===== config.mk =====
export PLATFORM = ihp-sg13g2
export DESIGN_NAME = pkt_slot_alloc
export DESIGN_NICKNAME = d
export VERILOG_FILES = /design/src/rtl/pkt_pkg.sv /design/src/rtl/pkt_slot_find.sv /design/src/rtl/pkt_slot_alloc.sv
export SDC_FILE = /design/constraint.sdc
export NUM_CORES = 1
export LEC_CHECK = 0
export ABC_AREA = 1
export BUFFER_PORTS_ARGS = -buffer_cell sg13g2_buf_2
export CAP_MARGIN = 30
export CORE_ASPECT_RATIO = 1.4
export CORE_MARGIN = 20
export CORE_UTILIZATION = 50
export DETAILED_ROUTE_END_ITERATION = 8
export GPL_ROUTABILITY_DRIVEN = 0
export MAX_ROUTING_LAYER = Metal4
export PLACE_DENSITY = 0.72
export SYNTH_ARGS = -nofsm -noshare
export SYNTH_HDL_FRONTEND = slang
export SYNTH_SLANG_ARGS = --single-unit
export TNS_END_PERCENT = 5

===== constraint.sdc =====
create_clock -name clk -period 4.3 [get_ports clk]
set_clock_uncertainty 0.1 [all_clocks]
set_input_delay 1.075 -clock clk [delete_from_list [all_inputs] [get_ports clk]]
set_output_delay 1.075 -clock clk [all_outputs]
set_load 0.01 [all_outputs]

===== src/rtl/pkt_pkg.sv =====
// rtl/pkt_pkg.sv - shared slot/key types and constants for the packet slot path
//
// Purpose: common sizes, typedefs and the "no slot" id shared by the slot
// allocator and the slot-match stage.
// Ports: none (package).
package pkt_pkg;

  localparam int SLOT_SIZE = 8;
  localparam int NUM_SLOTS = SLOT_SIZE * SLOT_SIZE;
  localparam int SLOT_ID_W = $clog2(NUM_SLOTS + 1);
  localparam int KEY_W     = 32;

  typedef logic [SLOT_ID_W-1:0] slot_id_t;
  typedef logic [KEY_W-1:0]     pkt_key_t;

  // Id 0 is reserved to mean "no slot"; real ids run 1..NUM_SLOTS.
  localparam int SLOT_NONE = 0;

endpackage


===== src/rtl/pkt_slot_find.sv =====
// rtl/pkt_slot_find.sv - lowest-free-slot priority encoder over an occupancy bitmap
//
// Purpose: returns id k+1 of the lowest clear bit k in occ, or SLOT_NONE when
// every bit is set. Purely combinational.
// Ports:
//   occ     in  N  occupancy bitmap, bit k <-> slot id k+1
//   free_id out W  lowest free slot id, 0 when none
module pkt_slot_find
  import pkt_pkg::*;
#(
  parameter int N = NUM_SLOTS,
  parameter int W = $clog2(N + 1)
) (
  input  logic [N-1:0] occ,
  output logic [W-1:0] free_id
);

  // Scan from the top down so the last write wins with the lowest index.
  always_comb begin
    free_id = W'(SLOT_NONE);
    for (int k = N - 1; k >= 0; k--) begin
      if (!occ[k]) begin
        free_id = W'(k + 1);
      end
    end
  end

endmodule


===== src/rtl/pkt_slot_alloc.sv =====
// rtl/pkt_slot_alloc.sv - lowest-free slot allocator with registered result and free checking
//
// Purpose: keeps the SLOT_SIZE x SLOT_SIZE occupancy bitmap, hands each
// accepted packet the lowest free slot id through a one-entry output register,
// and reclaims slots on free requests.
// Ports:
//   clk, rst_n                   clock, async active-low reset
//   in_valid/in_ready/in_key     packet request handshake and key
//   out_valid/out_ready          result handshake
//   out_key/out_slot             key and allocated slot id (1..NUM_SLOTS)
//   free_valid/free_slot         slot release request
//   occ_count/full/empty         occupancy status from registered state
//   free_err                     one-cycle pulse after an invalid or double free
module pkt_slot_alloc
  import pkt_pkg::*;
#(
  parameter int SLOT_SIZE = pkt_pkg::SLOT_SIZE,
  parameter int KEY_W     = pkt_pkg::KEY_W,
  parameter int ID_W      = $clog2(SLOT_SIZE * SLOT_SIZE + 1),
  parameter int CNT_W     = $clog2(SLOT_SIZE * SLOT_SIZE + 1)
) (
  input  logic             clk,
  input  logic             rst_n,
  input  logic             in_valid,
  output logic             in_ready,
  input  logic [KEY_W-1:0] in_key,
  output logic             out_valid,
  input  logic             out_ready,
  output logic [KEY_W-1:0] out_key,
  output logic [ID_W-1:0]  out_slot,
  input  logic             free_valid,
  input  logic [ID_W-1:0]  free_slot,
  output logic [CNT_W-1:0] occ_count,
  output logic             full,
  output logic             empty,
  output logic             free_err
);

  localparam int NSLOTS = SLOT_SIZE * SLOT_SIZE;

  logic [NSLOTS-1:0] occ_q, occ_d;
  logic [CNT_W-1:0]  occ_count_q, occ_count_d;
  logic              out_valid_q, out_valid_d;
  logic [KEY_W-1:0]  out_key_q, out_key_d;
  logic [ID_W-1:0]   out_slot_q, out_slot_d;
  logic              free_err_q, free_err_d;

  logic [ID_W-1:0]   cand_id;
  logic              out_space;
  logic              accept;
  logic              free_hit;
  logic              valid_free;

  // Search runs on the pre-update bitmap, so a slot freed this cycle only
  // becomes allocatable on the next one.
  pkt_slot_find #(
    .N (NSLOTS),
    .W (ID_W)
  ) u_find (
    .occ     (occ_q),
    .free_id (cand_id)
  );

  always_comb begin
    out_space = !out_valid_q || out_ready;
    in_ready  = (cand_id != ID_W'(SLOT_NONE)) && out_space;
    accept    = in_valid && in_ready;

    // A free is good only if it names an occupied slot in 1..NSLOTS; id 0 and
    // out-of-range ids never match any k, so they fall out as errors.
    free_hit = 1'b0;
    for (int k = 0; k < NSLOTS; k++) begin
      if (free_slot == ID_W'(k + 1)) begin
        free_hit = occ_q[k];
      end
    end
    valid_free = free_valid && free_hit;
    free_err_d = free_valid && !free_hit;

    // Allocation and release never target the same bit: the candidate is
    // clear while a valid free requires a set bit.
    occ_d = occ_q;
    for (int k = 0; k < NSLOTS; k++) begin
      if (accept && (cand_id == ID_W'(k + 1))) begin
        occ_d[k] = 1'b1;
      end
      if (valid_free && (free_slot == ID_W'(k + 1))) begin
        occ_d[k] = 1'b0;
      end
    end

    occ_count_d = occ_count_q + CNT_W'(accept) - CNT_W'(valid_free);

    out_valid_d = out_valid_q;
    out_key_d   = out_key_q;
    out_slot_d  = out_slot_q;
    if (accept) begin
      out_valid_d = 1'b1;
      out_key_d   = in_key;
      out_slot_d  = cand_id;
    end else if (out_ready) begin
      out_valid_d = 1'b0;
    end
  end

  always_ff @(posedge clk or negedge rst_n) begin
    if (!rst_n) begin
      occ_q       <= '0;
      occ_count_q <= '0;
      out_valid_q <= 1'b0;
      out_key_q   <= '0;
      out_slot_q  <= '0;
      free_err_q  <= 1'b0;
    end else begin
      occ_q       <= occ_d;
      occ_count_q <= occ_count_d;
      out_valid_q <= out_valid_d;
      out_key_q   <= out_key_d;
      out_slot_q  <= out_slot_d;
      free_err_q  <= free_err_d;
    end
  end

  assign out_valid = out_valid_q;
  assign out_key   = out_key_q;
  assign out_slot  = out_slot_q;
  assign occ_count = occ_count_q;
  assign free_err  = free_err_q;
  assign full      = (occ_count_q == CNT_W'(NSLOTS));
  assign empty     = (occ_count_q == '0);

endmodule


# ---- Word-level counts from Yosys, hierarchy flattened
# Index checks and enable logic that the tools add are counted.
dict set report word_totals {
  register_bits 112
  input_bits 44
  output_inout_bits 51
  elab_cells 660
}
dict set report op_classes {
  add_sub_neg 2
  eq_ne 129
  mux 258
  reduce_logical 202
}
# cell count
set ops {}
lappend ops {{equality test 7 x 6 -> 1 bit (second input constant)} 64}
lappend ops {{2-to-1 mux 7 bit} 64}
lappend ops {{equality test 7 x 5 -> 1 bit (second input constant)} 32}
lappend ops {{2-to-1 mux 1 bit} 194}
lappend ops {{logical AND 1 bit} 132}
lappend ops {{nonzero test 2 bit} 65}
lappend ops {{equality test 7 x 4 -> 1 bit (second input constant)} 16}
lappend ops {{equality test 7 x 3 -> 1 bit (second input constant)} 8}
lappend ops {{equality test 7 x 2 -> 1 bit (second input constant)} 4}
lappend ops {{equality test 7 bit (second input constant)} 3}
lappend ops {{equality test 7 x 1 -> 1 bit (second input constant)} 2}
lappend ops {{adder 7 x 1 -> 7 bit} 1}
lappend ops {{logical NOT 7 bit} 1}
lappend ops {{nonzero test 7 bit} 1}
lappend ops {{subtractor 7 x 1 -> 7 bit} 1}
lappend ops {{logical NOT 1 bit} 2}
lappend ops {{logical OR 1 bit} 1}

# ---- Longest topological paths before layout
# Gate-level depths: netlist of the first run.
dict set report logic_depth {
  word_depth 70
  depth_mapped 75
  ltp_nobuf 74
}

# ---- Modules after synthesis
# From an unflattened synthesis of the first run, not the netlist that was laid out.
dict set report unflattened {
  hier_cells 877
  area_unflattened_um2 12423.2
}
# mod n_inst cells_per_inst area_per_inst_um2 seq_area_each_um2
set modules_own_cells {}
lappend modules_own_cells {pkt_slot_alloc 1 723 10951.7 5486.7}
lappend modules_own_cells {pkt_slot_find 1 154 1471.5 0.0}

# ---- Worst setup path before layout of the first run
# Ideal clock, no wire load.
dict set report synth_path {
  path_type {register to output}
  from {register occ_q[62]}
  to {output in_ready}
  t_arrival_ns 2.762
  t_required_ns 3.125
  setup_slack_ns 0.363
  path_stages_with_launch 65
  path_buffers 0
  path_cell_list {dfrbpq_1 -> inv_4 -> nand2_2 -> nand2_2 -> nand2_2 -> nand2_2 -> nand2_2 -> nand2_2 -> nand2_2 -> nand2_2 -> nand2_2 -> nand2_2 -> nand2_2 -> nand2_2 -> nand2_2 -> nand2_2 -> nand2_2 -> nand2_2 -> [... 29 more ...] -> nand2_2 -> nand2_2 -> nand2_2 -> nand2_2 -> nand2_2 -> nand2_2 -> nand2_2 -> nand2_2 -> nand2_2 -> nand2_2 -> nand2_2 -> nand2_2 -> nand2_2 -> nand2_2 -> nand2_2 -> a21oi_2 -> nand4_1 -> and2_1}
}
dict set report synth_between {
  elab_chain_cells 65
}
# element line_no
set synth_lines {}
lappend synth_lines {{start, declared} pkt_slot_alloc.sv:41} ;# logic [NSLOTS-1:0] occ_q, occ_d;
lappend synth_lines {{start signal, assigned} pkt_slot_alloc.sv:108} ;# occ_q <= '0;
lappend synth_lines {{start signal, assigned} pkt_slot_alloc.sv:115} ;# occ_q <= occ_d;
lappend synth_lines {{2-to-1 mux 7 bit (63 in series)} pkt_slot_find.sv:22} ;# if (!occ[k]) begin
lappend synth_lines {{nonzero test 7 bit} pkt_slot_alloc.sv:66} ;# in_ready = (cand_id != ID_W'(SLOT_NONE)) && out_space;
lappend synth_lines {{logical AND 1 bit} pkt_slot_alloc.sv:66}
lappend synth_lines {{end, declared} pkt_slot_alloc.sv:25} ;# output logic in_ready,
# Every way passes these cells.

# ---- Worst setup path after layout of the first run
# Same ends and word-level chain as after synthesis.

==> results of run 1 <==
power breakdown:
| group | internal [mW] | switching (mW) |
|---|---|---|
| clock network | 0.557 | 0.287 |
| registers | 1.81 | 0.171 |
| logic | 0.843 | 1.19 |
final timing paths:
| path | slack, ns | to | from |
|---|---|---|---|
| setup / recovery | -0.25 | in_ready | occ_q[62]$_DFFE_PN0P_ |
| hold reg to reg | 0.19 | out_slot[4]$_DFFE_PN0P_ | out_slot[4]$_DFFE_PN0P_ |
| hold / removal | 0.19 | out_slot[4]$_DFFE_PN0P_ | out_slot[4]$_DFFE_PN0P_ |
| min in group asynchronous | 0.89 | occ_count[1]$_DFF_PN0_ | rst_n |
| max in group asynchronous | 2.29 | occ_q[52]$_DFFE_PN0P_ | rst_n |
| setup reg to reg | 0.23 | occ_count[1]$_DFF_PN0_ | occ_q[62]$_DFFE_PN0P_ |
sequential cells by signal, summed over array words and instances, names as in the netlist:
signal / count
free_err: 1
occ_count: 7
occ_q: 64
out_key: 32
out_slot: 7
out_valid: 1
per-stage QoR:
stage / std cells / power [mW]
3_5_place_dp: 932 / 3.91
4_1_cts: 953 / 4.79
5_1_grt: 969 / 5.11
6_report: 969 / 4.85
3_3_place_gp: 932 / 3.90
2_1_floorplan: 811 / 3.26
cells in the mapped netlist (2+ instances only):
cell type  instances  area (µm²)
nand4_1           11         120
nand2_2           66         719
a22oi_1           52         564
xnor2_1            5        72.6
nand2_1          129         936
dfrbpq_1         112        5490
xor2_1             5        72.6
a21oi_2            2        29.0
a21oi_1           26         236
nor4_1            17         185
and2_1            10        90.7
nand3_1           41         372
o21ai_1           21         191
or2_1              4        36.3
buf_1             19         138
nor3_1            20         181
buf_2              3        27.2
inv_1            105         572
mux2_1            33         599
nor2b_1           24         218
nor2_1            88         639
a221oi_1           4        58.1
nand2b_1           5        45.4
a21o_1             2        25.4
worst reg2reg max path: cells and delay by family (launching register included):
family / cells / stage delay, ns
AND/OR/NAND/NOR: 63 / 2.77
AO/OA/AOI/OAI: 2 / 0.19
buffers and inverters: 8 / 0.61
XOR/XNOR: 1 / 0.09
flip-flops: 1 / 0.20
per-layer routing:
layer | GRT usage | part of all wire | vias up
Metal1 | - | - | 3082
Metal2 | 0.260 | 0.45 | 2973
Metal3 | 0.158 | 0.44 | 347
Metal4 | 0.0166 | 0.11 | 0
Metal5 | - | 0 | -
cell families after synthesis:
kind of cell | synth area share
mux | 0.0511
buf+inv | 0.0695
compound gates | 0.0940
xor+xnor | 0.0124
flops | 0.468
simple gates | 0.305
area by class of cell:
| type | instances | area share |
|---|---|---|
| flip-flops and latches | 112 | 0.401 |
| multi-input cells | 568 | 0.398 |
| repair buffers | 165 | 0.103 |
| clock buffers | 17 | 0.0548 |
| inverters | 107 | 0.0431 |
repair_timing:
action,4_1_cts,5_1_grt
gates resized for setup,1,11
setup buffers,4,16
setup endpoints to repair,1,60
pin swaps,0,2
==> flow_metrics.tcl, run 1 <==
set metrics [dict create \
    holdBufCountCts 0 \
    drt_iter0_drc 481 \
    vias_per_cell 6.61 \
    metal3_wirelength_mm 12.7 \
    grt_max_degree 17 \
    clkTransAtPathRegs_ns 0.03 \
    layout_setup_ws_ns -0.251 \
    start_util 0.511 \
    worstSetupEndpointType "output port" \
    cts_tree "done" \
    area_growth_pct 16.6 \
    slew-limit-headroom 0.828 \
    portBuffers 94 \
    seq_area_mm2 0.00549 \
    cts_buffers 17 \
    avgSynthCellArea_um2 14.5 \
    hpwl_mm 23.2 \
    violations "max-fanout violations, negative setup slack" \
    post-route-period-util 1.06 \
    antenna_found_initial 0 \
    cp_max_fo 2 \
    outcome "finished with violations" \
    overflow 0 \
    syn_nets 855 \
    layout_min_cycle_time_ns 4.55 \
    core.rowCount 47 \
    hold-worst-slack_ns 0.193 \
    firstDrtPassIters 5 \
    nets 1015 \
    synth_seq_cells 112 \
    synth.yosys.seq_area_share 0.468 \
    worstSetupPathType "reg -> out" \
    yosysWarnings 1 \
    powerDensity_mw_per_mm2 355 \
    rsz0062_at_grt "yes" \
    crit_path_start_kind "flip-flop" \
    post-route-util 0.596 \
    routedWlPerCell_um 30.0 \
    synth_cell_types 31 \
    dieWidth_um 169 \
    cp_common_cell "nand2_2" \
    peakVddDrop_uv 10300 \
    clk_latency_ns 0.30 \
    cts_sinks 112 \
    multi_input_area_mm2 0.00544 \
    n_fill_cell 1233 \
    grt_pass1_vias 6205 \
    drive_gt1_frac 0.203 \
    ant_nets 0 \
    dieArea_mm2 0.0375 \
    grt_pass1_wl_mm 43.2 \
    clock.fmax_mhz 220 \
    core_area_mm2 0.0229 \
    worst_pin_slew_ns 0.431 \
    path_buf_inv 2 \
    dp_slack_ns 0.0521 \
    reg2regPathDepth 74 \
    p_leak_nw 663 \
    die_y_um 221 \
    ys.flop_type "dfrbpq_1" \
    placed_area_mm2 0.0127 \
    slew_viol_final 0 \
    syn_area_mm2 0.0117 \
    dr_wl_metal4_mm 3.24 \
    vias 6402 \
    mostFrequentLayoutCell "nand2_1" \
    drt-total-wl_mm 29.1 \
    root_buffer "buf_8" \
    final_cell_mix "nand2_1 (129), dfrbpq_1 (110), inv_1 (105)" \
    max_stage_delay_ns 0.20 \
    fin_area_mm2 0.0137 \
    drc_errors 0 \
    worst-path-stages 65 \
    fin_tns_setup_ns -0.251 \
    hold_path_class "reg -> reg" \
    worstPathArrival_ns 3.38 \
    htreeDepth 4 \
    grt_usage 0.146 \
    crit_required_ns 3.12 \
    n_antenna_cell 0 \
    clk_path_buf_depth 2 \
    drv_fanout 1 \
    tap_cells 0 \
    maxCapViolCount 0 \
    cp_slowest_cell "dfrbpq_2" \
    final_hold_viol_count 0 \
    hold_depth 2 \
    finalSetupViolCount 1 \
    io-pin-count 95 \
    wl_metal2_mm 13.1 \
    syn_inst 811 \
    critical-path-top-delay-family "simple AND/OR/NAND/NOR gates" \
]
Note: power is estimated with default switching activity, not from simulation.
==> inputs of run 2 (changes only) <==
- RECOVER_POWER: default -> 50
==> run 2 against run 1 <==
Net effect: the run still ends with max-fanout violations, negative setup slack unresolved; global-route usage unchanged; combinational power fell by 2%; first-iteration DRC count shrank 9.8%; clock power about the same; critical path depth unchanged; via count rose by 1.0%; sequential cell count is the same; register-to-register slack about the same; setup slack barely moved; clock-buffer cell count unchanged; die area unchanged; wire length is 0.50% lower.
==> flow_metrics.tcl, run 2 (synthesis gave the netlist of run 1 again) <==
set metrics [dict create \
    outcome "finished with violations" \
    violations "max-fanout violations, negative setup slack" \
    final_cell_mix "nand2_1 (129), dfrbpq_1 (110), buf_1 (109)" \
    worstSetupEndpointType "output port" \
    cts_sinks 112 \
    n_antenna_cell 0 \
    p_leak_nw 661 \
    n_fill_cell 1266 \
    dieWidth_um 169 \
    worst_pin_slew_ns 0.425 \
    cp_max_fo 2 \
    finalSetupViolCount 1 \
    drt-total-wl_mm 28.9 \
    grt_pass1_vias 6205 \
    slew-limit-headroom 0.830 \
    post-route-period-util 1.06 \
    place_inst 932 \
    tap_cells 0 \
    clkTransAtPathRegs_ns 0.03 \
    hold-worst-slack_ns 0.191 \
    clk_path_buf_depth 2 \
    routedWlPerCell_um 29.9 \
    r2r_setup_slack_ns 0.22 \
    overflow 0 \
    post-route-util 0.592 \
    final_hold_viol_count 0 \
    core_area_mm2 0.0229 \
    peakVddDrop_uv 6600 \
    nets 1015 \
    grt_usage 0.146 \
    cts_tree "done" \
    drt_iter0_drc 434 \
    drc_errors 0 \
    dieArea_mm2 0.0375 \
    cp_common_cell "nand2_2" \
    holdBufCountCts 0 \
    htreeDepth 4 \
    maxCapViolCount 0 \
    vias_per_cell 6.67 \
    root_buffer "buf_8" \
    layout_min_cycle_time_ns 4.55 \
    layout_setup_ws_ns -0.251 \
    vias 6467 \
    cp_slowest_cell "dfrbpq_2" \
    io-pin-count 95 \
    clk_latency_ns 0.30 \
    largest_reg_flops 64 \
    max_stage_delay_ns 0.20 \
    fin_cells 969 \
    die_y_um 221 \
    worstSetupPathType "reg -> out" \
    grt_max_degree 17 \
    worstPathArrival_ns 3.38 \
    drive_gt1_frac 0.153 \
    portBuffers 94 \
    area_growth_pct 15.8 \
    grt_pass1_wl_mm 43.2 \
    core.rowCount 47 \
    antenna_found_initial 0 \
    cts_buffers 17 \
    crit_required_ns 3.12 \
    firstDrtPassIters 5 \
    drv_fanout 1 \
    hold_path_class "reg -> reg" \
    crit_path_start_kind "flip-flop" \
    powerDensity_mw_per_mm2 354 \
    slew_viol_final 0 \
    hpwl_mm 23.2 \
    top_register "occ_q" \
    start_util 0.511 \
    mostFrequentLayoutCell "nand2_1" \
    ant_nets 0 \
    clock.fmax_mhz 220 \
    rsz0062_at_grt "yes" \
]
==> run 2: cell count changes in the layout (fill, tap and decap cells not counted) <==
cell,delta
buf_2,-49
buf_1,+49
==> run 2: power breakdown <==
| group | internal [mW] | switching [mW] |
|---|---|---|
| Clock | 0.557 | 0.289 |
| Sequential | 1.81 | 0.165 |
| Combinational | 0.802 | 1.19 |
| Total | 3.17 | 1.64 |
==> run 2: timing repair <==
action | in CTS | in global routing
setup endpoints to repair | 1 | 60
setup buffers | 4 | 16
gates resized for setup | 1 | 11
pin swaps | 0 | 2
cloned | 0 | 0
==> run 2: per-layer routing <==
| layer | vias to the layer above | track usage | wire, µm |
|---|---|---|---|
| Metal5 | - | - | 0 |
| Metal4 | 0 | 0.0166 | 3330 |
| Metal3 | 391 | 0.158 | 12600 |
| Metal2 | 2992 | 0.260 | 13000 |
| Metal1 | 3084 | - | - |
==> run 2: metrics by stage <==
stage	setup slack (ns)	total power, mW	TNS, ns	cell area, µm²
after global placement	0.112	3.90	0	12700
after floorplan	0.363	3.26	0	11700
after CTS	-0.215	4.79	-0.215	13500
after global routing	-0.517	5.06	-1.11	13600
after detailed placement	0.0521	3.91	0	12700
final	-0.251	4.81	-0.251	13600
==> run 2: final timing paths <==
check	startpoint	endpoint	cells past startpoint
setup / recovery	occ_q[62]$_DFFE_PN0P_	in_ready	65
hold / removal	out_slot[4]$_DFFE_PN0P_	out_slot[4]$_DFFE_PN0P_	2
setup reg to reg	occ_q[62]$_DFFE_PN0P_	occ_count[1]$_DFF_PN0_	74
hold reg to reg	out_slot[4]$_DFFE_PN0P_	out_slot[4]$_DFFE_PN0P_	2
max in group asynchronous	rst_n	occ_q[52]$_DFFE_PN0P_	5
min in group asynchronous	rst_n	occ_count[3]$_DFF_PN0_	1
==> run 2: cell type report <==
cell class,instances,area [µm²],share of cell area
Sequential cell,112,5490,0.404
Multi-Input combinational cell,568,5440,0.400
Timing Repair Buffer,165,1320,0.0972
Clock buffer,17,749,0.0552
Inverter,107,590,0.0434
==> run 2: critical path, delay by kind of cell, from the launching register on <==
family,cells,cell delay (ns)
buf+inv,2,0.11
compound gates,1,0.07
flops,1,0.20
simple gates,62,2.69
==> inputs of run 3 (changes only) <==
- ABC_AREA: 1 -> default
- CORE_MARGIN: 20 -> 30
==> run 3 against run 2 <==
Net effect: the flow finishes with violations (max-fanout violations); clock power increased by 0.7%; sequential share of layout area increased by 0.64 points; clock-buffer cell count unchanged; setup slack improved by 1.4 ns; die area increased by 25%; cell count decreased by 12%; sequential cell count unchanged; utilization decreased by 3.0 points; first-iteration DRC count increased by 47%; synthesized area increased by 3.1%; non-clock buffer count decreased by 15.
==> flow_metrics.tcl, run 3 <==
set metrics [dict create \
    yosysWarnings 1 \
    cp_max_fo 8 \
    yosys-top-cells-count "dfrbpq_1 (112), a21oi_1 (100), nand2_1 (56)" \
    hold_path_class "reg -> reg" \
    dieArea_mm2 0.0467 \
    grt_pass1_vias 6235 \
    firstDrtPassIters 6 \
    syn_inst 732 \
    final_hold_viol_count 0 \
    antenna_found_initial 0 \
    post_cts_resized 0 \
    worstSetupPathType "in -> reg" \
    cts_tree "done" \
    outcome "finished with violations" \
    fin_tns_setup_ns 0 \
    root_buffer "buf_8" \
    maxCapViolCount 0 \
    cts_sinks 112 \
    yosysMostFrequentCell "dfrbpq_1" \
    placed_area_mm2 0.0127 \
    drv_fanout 1 \
    die_y_um 244 \
    synth_cell_types 37 \
    n_antenna_cell 0 \
    drt-total-wl_mm 32.0 \
    fin_area_mm2 0.0134 \
    rsz0062_at_grt "no" \
    largest_reg_flops 64 \
    hold-worst-slack_ns 0.182 \
    hpwl_mm 25.8 \
    start_util 0.509 \
    routedWlPerCell_um 37.5 \
    powerDensity_mw_per_mm2 298 \
    yosysTopAreaCell "dfrbpq_1" \
    avgSynthCellArea_um2 16.5 \
    dieWidth_um 191 \
    crit_required_ns 4.38 \
    syn_nets 776 \
    place_inst 837 \
    total_power_mw 3.98 \
    slew-limit-headroom 0.824 \
    drt_iter0_drc 640 \
    vias 6510 \
    nets 900 \
    htreeDepth 4 \
    post-route-util 0.562 \
    finalSetupViolCount 0 \
    mostFrequentLayoutCell "dfrbpq_1" \
    violations "max-fanout violations" \
    clkTransAtPathRegs_ns 0.03 \
    fin_cells 854 \
    peakVddDrop_uv 2970 \
    ant_nets 0 \
    grt_usage 0.127 \
    drc_errors 0 \
    area_growth_pct 10.5 \
    slew_viol_final 0 \
    portBuffers 94 \
    grt_pass1_wl_mm 47.0 \
    vias_per_cell 7.62 \
    synth_seq_cells 112 \
    worstPathArrival_ns 3.25 \
    core_area_mm2 0.0238 \
    grt_max_degree 17 \
    overflow 0 \
    cts_buffers 17 \
    yosysTopAreaCellShare 0.454 \
    io-pin-count 95 \
    synth.yosys.seq_area_share 0.454 \
    clk_path_buf_depth 2 \
    drive_gt1_frac 0.122 \
    clock.fmax_mhz 315 \
    layout_min_cycle_time_ns 3.18 \
    p_leak_nw 728 \
    layout_setup_ws_ns 1.12 \
    worstSetupEndpointType "flip-flop" \
    post-route-period-util 0.738 \
    tap_cells 0 \
    core.rowCount 48 \
    crit_path_start_kind "input port" \
    cts_setup_buffers 0 \
    final_cell_mix "dfrbpq_1 (112), buf_1 (101), a21oi_1 (100)" \
    synthTopCellsByArea "dfrbpq_1 (45%), a21oi_1 (7.5%), mux2_1 (6.9%), nand2_1 (3.4%), o21ai_1 (2.9%)" \
    worst_pin_slew_ns 0.442 \
    syn_area_mm2 0.0121 \
    top_register "occ_q" \
    ys.flop_type "dfrbpq_1" \
    holdBufCountCts 0 \
    dp_slack_ns 0.873 \
    clk_latency_ns 0.30 \
]
-- run 3: worst max-delay path, cell delays in order --
cell and delay (ns):
buf_2 0.08, buf_1 0.17, buf_1 0.21, mux4_1 0.28
nand3_1 0.06, nand4_1 0.14, a221oi_1 0.19, a21oi_2 0.10
o21ai_1 0.31, buf_1 0.31, mux2_1 0.23, xnor2_1 0.10
-- run 3: worst paths after layout --
kind	to	depth (start not counted)	slack, ns	from
setup reg to reg	out_key[26]$_DFFE_PN0P_	9	1.54	occ_q[17]$_DFFE_PN0P_
max in group asynchronous	out_slot[6]$_DFFE_PN0P_	5	2.24	rst_n
hold / removal	out_slot[2]$_DFFE_PN0P_	2	0.18	out_slot[2]$_DFFE_PN0P_
setup / recovery	occ_count[1]$_DFF_PN0_	12	1.12	free_slot[2]
hold reg to reg	out_slot[2]$_DFFE_PN0P_	2	0.18	out_slot[2]$_DFFE_PN0P_
min in group asynchronous	occ_q[36]$_DFFE_PN0P_	1	1.00	rst_n
-- run 3: layer usage --
metal,vias up,track usage,routed length (µm)
Metal1,2965,-,-
Metal3,483,0.131,13700
Metal5,-,-,0
Metal2,3062,0.220,13500
Metal4,0,0.0270,4760
-- run 3: kinds of logic after synthesis --
logic type,count (synthesis),synth area share
xor+xnor,8,0.00960
compound gates,204,0.171
buf+inv,78,0.0687
mux,47,0.0722
simple gates,283,0.224
flops,112,0.454
-- run 3: cell type report --
class,instances,area (µm²)
fillers,1288,10400
multi-input cells,542,5770
flip-flops and latches,112,5490
repair buffers,150,1180
clock buffers,17,749
inverters,33,180
-- run 3: power breakdown --
part	switching [mW]	internal [mW]
Combinational	0.728	0.463
Sequential	0.164	1.78
Clock	0.295	0.557
Total	1.19	2.80
